$ cat src/rtl/calcore_pkg.sv
// Shared CalCore definitions: instruction width, legal opcode/funct3 pairs,
// fetch FSM state encoding and the legality helper used by fetch and decode.
package calcore_pkg;

    localparam int INSTR_W = 32;

    // Custom opcode spaces: "set" group and "calc" group
    localparam logic [6:0] OPC_SET  = 7'b0001011;
    localparam logic [6:0] OPC_CALC = 7'b0101011;

    localparam logic [6:0] OP_SET_HEIGHT  = OPC_SET;
    localparam logic [2:0] F3_SET_HEIGHT  = 3'd0;
    localparam logic [6:0] OP_SET_WEIGHT  = OPC_SET;
    localparam logic [2:0] F3_SET_WEIGHT  = 3'd1;
    localparam logic [6:0] OP_CALC_BMI    = OPC_CALC;
    localparam logic [2:0] F3_CALC_BMI    = 3'd0;
    localparam logic [6:0] OP_CALC_BMR    = OPC_CALC;
    localparam logic [2:0] F3_CALC_BMR    = 3'd1;

    typedef enum logic [1:0] {
        ST_IDLE  = 2'd0,
        ST_RUN   = 2'd1,
        ST_DRAIN = 2'd2,
        ST_DONE  = 2'd3
    } fetch_state_t;

    // True when opcode [6:0] and funct3 [14:12] name one of the four instructions
    function automatic logic is_legal_instr(input logic [INSTR_W-1:0] w);
        logic [6:0] op;
        logic [2:0] f3;
        op = w[6:0];
        f3 = w[14:12];
        return ((op == OP_SET_HEIGHT) && (f3 == F3_SET_HEIGHT)) ||
               ((op == OP_SET_WEIGHT) && (f3 == F3_SET_WEIGHT)) ||
               ((op == OP_CALC_BMI)   && (f3 == F3_CALC_BMI))   ||
               ((op == OP_CALC_BMR)   && (f3 == F3_CALC_BMR));
    endfunction

endpackage

$ cat src/rtl/calcore_fetch_if.sv
// Instruction delivery bus from fetch to decode: valid/ready handshake.
interface calcore_fetch_if;
    import calcore_pkg::*;

    logic [INSTR_W-1:0] instr;
    logic               instr_valid;
    logic               instr_ready;

    modport master (output instr, output instr_valid, input instr_ready);
    modport slave  (input instr, input instr_valid, output instr_ready);
endinterface

$ cat src/rtl/calcore_fetch_fifo.sv
// Small synchronous FIFO with a registered head word, occupancy count and
// simultaneous push/pop at any fill level (including full).
module calcore_fetch_fifo #(
    parameter  int DEPTH = 4,
    parameter  int WIDTH = 32,
    localparam int PTR_W = $clog2(DEPTH),
    localparam int CNT_W = PTR_W + 1
) (
    input  logic             clk,
    input  logic             reset,
    input  logic             i_push,
    input  logic [WIDTH-1:0] i_push_data,
    input  logic             i_pop,
    output logic [WIDTH-1:0] o_head,
    output logic             o_valid,
    output logic [CNT_W-1:0] o_count
);

    logic [WIDTH-1:0] r_mem [DEPTH];
    logic [PTR_W-1:0] r_wr_ptr;
    logic [PTR_W-1:0] r_rd_ptr;
    logic [CNT_W-1:0] r_count;
    logic [WIDTH-1:0] r_head;

    logic             w_pop;
    logic [PTR_W-1:0] w_rd_ptr_next;
    logic [CNT_W-1:0] w_remain;

    assign w_pop         = i_pop & (r_count != '0);
    assign w_rd_ptr_next = r_rd_ptr + PTR_W'(w_pop);
    // Entries still held after this cycle's pop, before this cycle's push
    assign w_remain      = r_count - CNT_W'(w_pop);

    // Storage array write port; contents need no reset
    always_ff @(posedge clk) begin
        if (i_push) begin
            r_mem[r_wr_ptr] <= i_push_data;
        end
    end

    // Pointers, count and the registered head word
    always_ff @(posedge clk) begin
        if (reset) begin
            r_wr_ptr <= '0;
            r_rd_ptr <= '0;
            r_count  <= '0;
            r_head   <= '0;
        end else begin
            if (i_push) begin
                r_wr_ptr <= r_wr_ptr + PTR_W'(1);
            end
            r_rd_ptr <= w_rd_ptr_next;
            r_count  <= w_remain + CNT_W'(i_push);
            // Next head comes from storage if anything is left, otherwise a
            // push into an effectively empty FIFO bypasses straight to the head.
            if (w_remain != '0) begin
                r_head <= r_mem[w_rd_ptr_next];
            end else if (i_push) begin
                r_head <= i_push_data;
            end
        end
    end

    assign o_head  = r_head;
    assign o_valid = (r_count != '0);
    assign o_count = r_count;

endmodule

$ cat src/rtl/calcore_fetch.sv
// CalCore instruction fetch: host-loadable program RAM, PC-driven fetch FSM
// with one-cycle synchronous read, and a credit-limited output FIFO.
// Optional build macro OPCODE_FILTER_EN drops words that are not one of the
// four legal instructions and counts them in illegal_count.
module calcore_fetch
    import calcore_pkg::*;
#(
    parameter int PROG_DEPTH = 64,
    parameter int ADDR_W     = $clog2(PROG_DEPTH),
    parameter int FIFO_DEPTH = 4
) (
    input  logic               clk,
    input  logic               reset,
    input  logic               load_we,
    input  logic [ADDR_W-1:0]  load_addr,
    input  logic [INSTR_W-1:0] load_data,
    input  logic [ADDR_W:0]    prog_len,
    input  logic               start,
    input  logic               halt_req,
    calcore_fetch_if.master    fetch_bus,
    output logic [ADDR_W-1:0]  pc,
    output logic               busy,
    output logic               done,
    output logic [15:0]        instr_count,
    output logic [7:0]         illegal_count
);

    localparam int CNT_W = $clog2(FIFO_DEPTH) + 1;

    fetch_state_t       r_state;
    fetch_state_t       w_state_next;
    logic [ADDR_W:0]    r_pc;
    logic [ADDR_W:0]    r_len;
    logic [ADDR_W:0]    w_len_clamped;
    logic               r_rd_valid;
    logic [INSTR_W-1:0] r_rd_data;
    logic [INSTR_W-1:0] r_prog_mem [PROG_DEPTH];
    logic [15:0]        r_instr_count;
    logic [7:0]         r_illegal_count;

    logic               w_issue;
    logic               w_start_take;
    logic               w_credit;
    logic               w_load_ok;
    logic               w_legal;
    logic               w_push;
    logic               w_drop;
    logic               w_handshake;
    logic [INSTR_W-1:0] w_fifo_head;
    logic               w_fifo_valid;
    logic [CNT_W-1:0]   w_fifo_count;

    assign w_len_clamped = (prog_len > (ADDR_W+1)'(PROG_DEPTH)) ? (ADDR_W+1)'(PROG_DEPTH) : prog_len;

    // Words in the FIFO plus the read in flight must leave room for one more
    assign w_credit = ({1'b0, w_fifo_count} + (CNT_W+1)'(r_rd_valid)) < (CNT_W+1)'(FIFO_DEPTH);

    // The active program is protected while a run is in progress
    assign w_load_ok = load_we & ((r_state == ST_IDLE) | (r_state == ST_DONE));

    // Next-state and issue decision; halt wins over an issue in the same cycle
    always_comb begin
        w_state_next = r_state;
        w_issue      = 1'b0;
        w_start_take = 1'b0;
        case (r_state)
            ST_IDLE, ST_DONE: begin
                if (start) begin
                    w_start_take = 1'b1;
                    w_state_next = (w_len_clamped != '0) ? ST_RUN : ST_DONE;
                end
            end
            ST_RUN: begin
                if (halt_req) begin
                    w_state_next = ST_DRAIN;
                end else if (w_credit && (r_pc < r_len)) begin
                    w_issue = 1'b1;
                    if ((r_pc + (ADDR_W+1)'(1)) == r_len) begin
                        w_state_next = ST_DRAIN;
                    end
                end
            end
            ST_DRAIN: begin
                if ((w_fifo_count == '0) && !r_rd_valid) begin
                    w_state_next = ST_DONE;
                end
            end
            default: w_state_next = ST_IDLE;
        endcase
    end

    // Program RAM: host write port and registered fetch read port
    always_ff @(posedge clk) begin
        if (w_load_ok) begin
            r_prog_mem[load_addr] <= load_data;
        end
        if (w_issue) begin
            r_rd_data <= r_prog_mem[r_pc[ADDR_W-1:0]];
        end
    end

`ifdef OPCODE_FILTER_EN
    assign w_legal = is_legal_instr(r_rd_data);
`else
    assign w_legal = 1'b1;
`endif

    // A returned read always releases its credit, whether pushed or dropped
    assign w_push      = r_rd_valid & w_legal;
    assign w_drop      = r_rd_valid & ~w_legal;
    assign w_handshake = w_fifo_valid & fetch_bus.instr_ready;

    // FSM state, PC, in-flight flag and run counters
    always_ff @(posedge clk) begin
        if (reset) begin
            r_state         <= ST_IDLE;
            r_pc            <= '0;
            r_len           <= '0;
            r_rd_valid      <= 1'b0;
            r_instr_count   <= '0;
            r_illegal_count <= '0;
        end else begin
            r_state    <= w_state_next;
            r_rd_valid <= w_issue;
            if (w_start_take) begin
                r_len           <= w_len_clamped;
                r_pc            <= '0;
                r_instr_count   <= '0;
                r_illegal_count <= '0;
            end else begin
                if (w_issue) begin
                    r_pc <= r_pc + (ADDR_W+1)'(1);
                end
                if (w_handshake && (r_instr_count != 16'hFFFF)) begin
                    r_instr_count <= r_instr_count + 16'd1;
                end
                if (w_drop && (r_illegal_count != 8'hFF)) begin
                    r_illegal_count <= r_illegal_count + 8'd1;
                end
            end
        end
    end

    calcore_fetch_fifo #(
        .DEPTH (FIFO_DEPTH),
        .WIDTH (INSTR_W)
    ) u_fifo (
        .clk         (clk),
        .reset       (reset),
        .i_push      (w_push),
        .i_push_data (r_rd_data),
        .i_pop       (fetch_bus.instr_ready),
        .o_head      (w_fifo_head),
        .o_valid     (w_fifo_valid),
        .o_count     (w_fifo_count)
    );

    assign fetch_bus.instr       = w_fifo_head;
    assign fetch_bus.instr_valid = w_fifo_valid;

    // pc reports the low address bits; at a full-depth length it reads as 0
    assign pc            = r_pc[ADDR_W-1:0];
    assign busy          = (r_state == ST_RUN) | (r_state == ST_DRAIN);
    assign done          = (r_state == ST_DONE);
    assign instr_count   = r_instr_count;
    assign illegal_count = r_illegal_count;

endmodule

$ cat src/flat_wrapper.sv
// flat-port wrapper written by rule: the top's interface ports become plain ports
module calcore_fetch_flat import calcore_pkg::*;
#(
    parameter int PROG_DEPTH = 64,
    parameter int ADDR_W     = $clog2(PROG_DEPTH),
    parameter int FIFO_DEPTH = 4
)
  (clk, reset, load_we, load_addr, load_data, prog_len, start, halt_req, pc, busy, done, instr_count, illegal_count, fetch_bus_instr, fetch_bus_instr_valid, fetch_bus_instr_ready);
  calcore_fetch_if fetch_bus_i ();
  input  logic clk;
  input  logic reset;
  input  logic load_we;
  input  logic [ADDR_W-1:0] load_addr;
  input  logic [INSTR_W-1:0] load_data;
  input  logic [ADDR_W:0] prog_len;
  input  logic start;
  input  logic halt_req;
  output logic [ADDR_W-1:0] pc;
  output logic busy;
  output logic done;
  output logic [15:0] instr_count;
  output logic [7:0] illegal_count;
  output wire logic [$bits(fetch_bus_i.instr)-1:0] fetch_bus_instr;
  output wire logic [$bits(fetch_bus_i.instr_valid)-1:0] fetch_bus_instr_valid;
  input wire logic [$bits(fetch_bus_i.instr_ready)-1:0] fetch_bus_instr_ready;
  assign fetch_bus_instr = fetch_bus_i.instr;
  assign fetch_bus_instr_valid = fetch_bus_i.instr_valid;
  assign fetch_bus_i.instr_ready = fetch_bus_instr_ready;
  calcore_fetch #(.PROG_DEPTH(PROG_DEPTH), .ADDR_W(ADDR_W), .FIFO_DEPTH(FIFO_DEPTH)) u_core (.clk(clk), .reset(reset), .load_we(load_we), .load_addr(load_addr), .load_data(load_data), .prog_len(prog_len), .start(start), .halt_req(halt_req), .fetch_bus(fetch_bus_i), .pc(pc), .busy(busy), .done(done), .instr_count(instr_count), .illegal_count(illegal_count));
endmodule
$ cat config.mk
export PLATFORM = ihp-sg13g2
export DESIGN_NAME = calcore_fetch_flat
export DESIGN_NICKNAME = d
export VERILOG_FILES = /design/src/rtl/calcore_pkg.sv /design/src/rtl/calcore_fetch_if.sv /design/src/rtl/calcore_fetch_fifo.sv /design/src/rtl/calcore_fetch.sv /design/src/flat_wrapper.sv
export SDC_FILE = /design/constraint.sdc
export NUM_CORES = 2
export LEC_CHECK = 0
export ABC_CLOCK_PERIOD_IN_PS = 1300
export BUFFER_PORTS_ARGS = -buffer_cell sg13g2_buf_1
export CAP_MARGIN = 20
export CORE_AREA = 20 20 851 854
export DETAILED_ROUTE_END_ITERATION = 8
export DIE_AREA = 0 0 871 874
export GPL_TIMING_DRIVEN = 1
export PLACE_DENSITY = 0.47
export SLEW_MARGIN = 20
export SYNTH_ARGS = -nofsm -noshare
export SYNTH_HDL_FRONTEND = slang
export SYNTH_HIERARCHICAL = 1
export SYNTH_SLANG_ARGS = --single-unit
$ cat constraint.sdc
create_clock -name clk -period 1.3 [get_ports clk]
set_input_delay 0.26 -clock clk [delete_from_list [all_inputs] [get_ports clk]]
set_output_delay 0.26 -clock clk [all_outputs]
set_load 0.01 [all_outputs]
After elaboration in Yosys (flattened, before gate mapping)
Memory sizes are Yosys's and may differ from the RTL's. A register that Yosys moved wholly into a read port is not among the register bits.
Cells that the tools add are included.
Word-level totals
  output and inout bits: 65
  memories: 2
  bits in registers: 72
  input port bits: 51
  RAM bits: 2176
  word-level logic and storage cells: 66
Memory list
  u_core.r_prog_mem: depth 64, bits a word 32, read ports 1, clocked after memory_dff 1, write ports 1, RTL line calcore_fetch.sv:37  | logic [INSTR_W-1:0] r_prog_mem [PROG_DEPTH];
  u_core.u_fifo.r_mem: depth 4, bits a word 32, read ports 1, clocked after memory_dff 0, write ports 1, RTL line calcore_fetch_fifo.sv:19  | logic [WIDTH-1:0] r_mem [DEPTH];
Cells by class
  add/subtract/negate cells: 7
  bitwise logic cells: 4
  reductions and logical operators: 13
  order comparisons: 3
  mux-type cells: 19
  equality and inequality tests: 9
Operator list (count)
  $mux W32: 2
  $add A16 B1 Y16 const B: 1
  $ne A16 B16 Y1 const B: 1
  $mux W2: 6
  $mux W1: 9
  $add A7 B1 Y7 const B: 1
  $eq A7 B7 Y1: 1
  $gt A7 B7 Y1 const B: 1
  $lt A7 B7 Y1: 1
  $mux W7: 1
  $reduce_bool A7 Y1: 1
  $ne A3 B2 Y1 const B: 2
  $pmux W2 S3: 1
  $reduce_bool A3 Y1: 2
  $add A3 B1 Y4: 1
  $eq A2 B2 Y1 const B: 2
  $lt A4 B3 Y1 const B: 1
  $reduce_and A4 Y1: 1
  $reduce_or A2 Y1: 2
  $add A3 B1 Y3: 1
  $logic_and A1 B1 Y1: 3
  $logic_not A3 Y1: 1
  $sub A3 B1 Y3: 1
  $add A2 B1 Y2: 1
  other kinds (9): 11

Depth between registers and ports, before layout
  depth after elaboration: 6
  mapped depth: 12
  gate-level depth less buffers: 7

Cells and area by module
The synthesis kept the hierarchy.
By module, submodules not included
  calcore_fetch: area an instance 184961.4 um^2, cells an instance 7203, sequential area each 103513.3 um^2, times used 1
  calcore_fetch_fifo: area an instance 14812.7 um^2, cells an instance 713, sequential area each 8181.1 um^2, times used 1

Worst setup path after synthesis
Ideal clock, no wire load.
  kind: register -> register
  start point: register u_core.r_pc[2]
  end point: register u_core.r_rd_data[4] (read register of u_core.r_prog_mem)
  arrival: 1.309 ns
  setup time: 0.122 ns
  stages on the path, launching flop included: 11
  clock period less this slack: 1.431 ns
  slack: -0.131 ns
  required time: 1.178 ns
  cells stage by stage: dfrbpq_1 > buf_8 > buf_16 > buf_8 > buf_4 > mux4_1 > mux2_1 > a22oi_1 > and4_1 > a21oi_1 > mux2_1
Between the ends
  cells in the longest elaborated chain, start to end: 5
Ends and longest elaborated chain
  start: declaration: RTL line calcore_fetch.sv:32  | logic [ADDR_W:0] r_pc;
  start signal: assignment: RTL line calcore_fetch.sv:132  | r_pc <= r_pc + (ADDR_W+1)'(1);
  $lt A7 B7 Y1: RTL line calcore_fetch.sv:76  | end else if (w_credit && (r_pc < r_len)) begin
  $logic_and A1 B1 Y1: RTL line calcore_fetch.sv:76
  $mux W1: RTL line calcore_fetch.sv:76
  $mux W1: RTL line calcore_fetch.sv:74  | if (halt_req) begin
  $mux W1: RTL line calcore_fetch.sv:66  | case (r_state)
  end: declaration: RTL line calcore_fetch.sv:36  | logic [INSTR_W-1:0] r_rd_data;
Several ways; a longest one is shown, not always the timed one.
A chain may end at the register's enable or synchronous reset.

Worst setup path in the final report
  start point: register u_core.r_pc[2]
  end point: register u_core.r_rd_data[17] (read register of u_core.r_prog_mem)
Same word-level chain as after synthesis.

==> impl_metrics.ini <==
[global_route]
grt-ovfl-total = 0
grt_pass1_wl_um = 662000
top_usage_layer = Metal2
grt_pass1_vias = 76597
grtUsagemetal3 = 0.137
antenna_found_initial = 7
grt_max_degree = 9
grtUsagemetal2 = 0.171
grt_use_total = 0.0766
metal4_usage = 0.000148

[clocking]
cts-root-buf = buf_16
clock_sinks = 2280
cts_buffer_depth = 4
clk_pin_slew_ns = 0.02
cts_made_buffers = 359
clock_latency_ns = 0.46
cts_tree = built
cts_max_level = 6

[route]
drt-total-wl_um = 466000
vias = 68965
ant_nets = 0
wl_metal3_um = 225000
detail_route.first_pass.iterations = 5
drc = 0
initialDrtViolationCount = 2448
routedWlPerCell_um = 38.7
wl_metal4_um = 2770
drt-metal2-wl_um = 238000
detail_route.vias_per_cell = 5.73

[hold_path]
hp-start = load_data[10]
hold_end = u_core/r_prog_mem[41][10]
hold_path_depth = 4
hold_path.class = in -> reg

[yosys]
synthFlopType = dfrbpq_1
avgSynthCellArea_um2 = 25.2
syn_area_um2 = 200000
yosysSeqAreaShare = 0.559
ys_seq_elements = 2280
synth.most_common_cell = mux2_1
netlist_top_cells_count = 2799 x mux2_1, 2280 x dfrbpq_1, 347 x buf_1
synth_area_leaders = dfrbpq_1 56%, mux2_1 25%, mux4_1 3.5%, buf_8 3.2%, buf_1 1.3%
synthCells = 7916
synth.distinct_cells = 39
yosys_warnings = 5
synth_top_area_frac = 0.559
yosysTopAreaCell = dfrbpq_1

[floorplanning]
initial_utilization = 0.291
rows = 219
taps = 0
pin_count = 116
die_w_um = 871
dieArea_um2 = 761000
die_h_um = 874
coreArea_um2 = 687000

[timing]
tns_ns = -479.07
slew_viol_final = 0
drv_fanout = 1
clock.fmax_mhz = 530
finalClockSkew_ns = 0.0133
max_slew.worst_pin.slew_ns = 0.418
fin_crit_sh = 1.45
whs_ns = 0.218
slew-limit-headroom = 0.833
hold_violations = 0
setup_slack_ns = -0.588
fin_crit_ns = 1.89
setup_viol_count_final = 2124
rsz0062_at_grt = yes

[power]
irDropWorstVdd_mv = 21.0
combPwrFrac = 0.067
p_clk_frac = 0.352
p_switching_uw = 30900
seqPwrFrac = 0.581
leakage_uw = 29.0
power.internal_uw = 159000
pwr_density_cell_nw_per_um2 = 741
swShare = 0.163

[critical_path]
critical_path_class = reg -> reg
worst_setup_path_start_kind = register
required_ns = 1.63
crit_path_end_kind = register
r2r_start = u_core/r_pc[2]
arrival_ns = 2.22
reg2reg_depth = 11
r2r-end = u_core/r_rd_data[17]
reg2reg_slack_ns = -0.59
crit_path_max_fanout = 8

[final_layout]
drive_above_1_share = 0.149
area_delta_synth_final_pct = 28.2
final_nets = 12052
final_core_util = 0.373

[place]
numPortBuffers = 107
globalplace.congestion = 0.459
dp_hpwl_um = 365000

[outcome]
violations = max-fanout violations, negative setup slack
status = finished, violations left

[job]
maxCapViolCount = 0
layout by cell type (no fill, tap or decap), types with 10 or more instances in the layout:
master            n
dfrbpq_1       2275
nand3_1         163
nor2_1          104
nand4_1          19
mux2_1         2791
tiehi          2280
nand2_1         127
a221oi_1        119
nor2b_1          15
dlygate4sd3_1    35
o21ai_1         208
buf_4           235
and4_2           21
xnor2_1          12
inv_1            91
nand2b_1        276
mux4_1          181
a22oi_1         203
buf_16          589
nor3_1           14
nor2_2           50
and2_1           17
buf_1          1072
xor2_1           10
a21oi_1          78
and3_1           32
and4_1           92
a21oi_2          18
buf_2           361
nand2_2          16
buf_8           467
critical path: stages (launching register included):
cell and delay (ns):
dfrbpq_2 0.20, buf_16 0.10, buf_1 0.09, buf_8 0.12, buf_4 0.15, buf_8 0.10
buf_2 0.15, mux2_1 0.21, a221oi_1 0.22, and4_1 0.20, a21oi_1 0.07, mux2_1 0.12
final cells by class:
type | instances | area (um2)
fill | 41225 | 431000
clock inverter | 2 | 10.9
antenna | 4 | 21.8
sequential | 2280 | 112000
multi-input combinational | 4614 | 74400
inverter | 93 | 539
tie | 2288 | 16600
clock buffer | 394 | 17900
timing repair buffer | 2365 | 34900
repair_timing:
| action | CTS | global route |
|---|---|---|
| hold buffers | 33 | 2 |
| pin swaps | 80 | 70 |
| resized for setup | 295 | 200 |
| hold endpoints to repair | 75 | 2 |
| setup buffers | 63 | 76 |
| endpoints found under the setup margin | 2159 | 2226 |
kinds of logic after synthesis:
group                  Yosys count  share of synthesized area
XOR/XNOR                        22                    0.00160
AO/OA/AOI/OAI                  630                     0.0337
flip-flops                    2280                      0.559
buffers and inverters         1019                     0.0698
other                            3                   0.000109
AND/OR/NAND/NOR                982                     0.0469
multiplexers                  2980                      0.289
layer usage:
layer	share of wire	vias to the layer above
Metal3	0.48	434
Metal5	0.00011	-
Metal4	0.0059	5
Metal1	-	36496
Metal2	0.51	32030
sequential cells by signal, summed over array words and instances, names as in the netlist:
| register | cells |
|---|---|
| u_core/instr_count | 16 |
| u_core/r_len | 7 |
| u_core/r_pc | 7 |
| u_core/r_prog_mem | 2048 |
| u_core/r_rd_data | 32 |
| u_core/r_rd_valid | 1 |
| u_core/r_state | 2 |
| u_core/u_fifo/o_count | 3 |
| u_core/u_fifo/o_head | 32 |
| u_core/u_fifo/r_mem | 128 |
| u_core/u_fifo/r_rd_ptr | 2 |
| u_core/u_fifo/r_wr_ptr | 2 |
metrics by stage:
step	worst slack, ns	cell area, um2	instances	total power, uW
CTS	-0.730	254000	11968	190000
floorplan	-0.0583	217000	10201	118000
global placement	-1.04	232000	11481	123000
finish	-0.588	256000	12040	190000
detailed placement	-0.944	232000	11484	124000
global route	-0.780	256000	12039	195000
power groups by stage:
stage | combinational [uW] | sequential (uW) | clock (uW)
2_1_floorplan | 8720 | 109000 | 0
3_3_place_gp | 12400 | 111000 | 0
3_5_place_dp | 12500 | 111000 | 0
4_1_cts | 12800 | 110000 | 67400
5_1_grt | 14100 | 111000 | 70000
6_report | 12800 | 110000 | 66700
worst max-delay path by stage:
stage | to | start | depth (start not counted) | slack (ns)
floorplan | u_core/r_rd_data[29] | u_core/r_pc[2] | 10 | -0.06
global placement | u_core/r_rd_data[26] | u_core/r_pc[2] | 11 | -1.04
detailed placement | u_core/r_rd_data[26] | u_core/r_pc[2] | 11 | -0.94
CTS | u_core/r_rd_data[13] | u_core/r_pc[2] | 11 | -0.73
global route | u_core/r_rd_data[13] | u_core/r_pc[2] | 11 | -0.78
finish | u_core/r_rd_data[17] | u_core/r_pc[2] | 11 | -0.59
No activity file was read; power rests on OpenSTA's default activity.
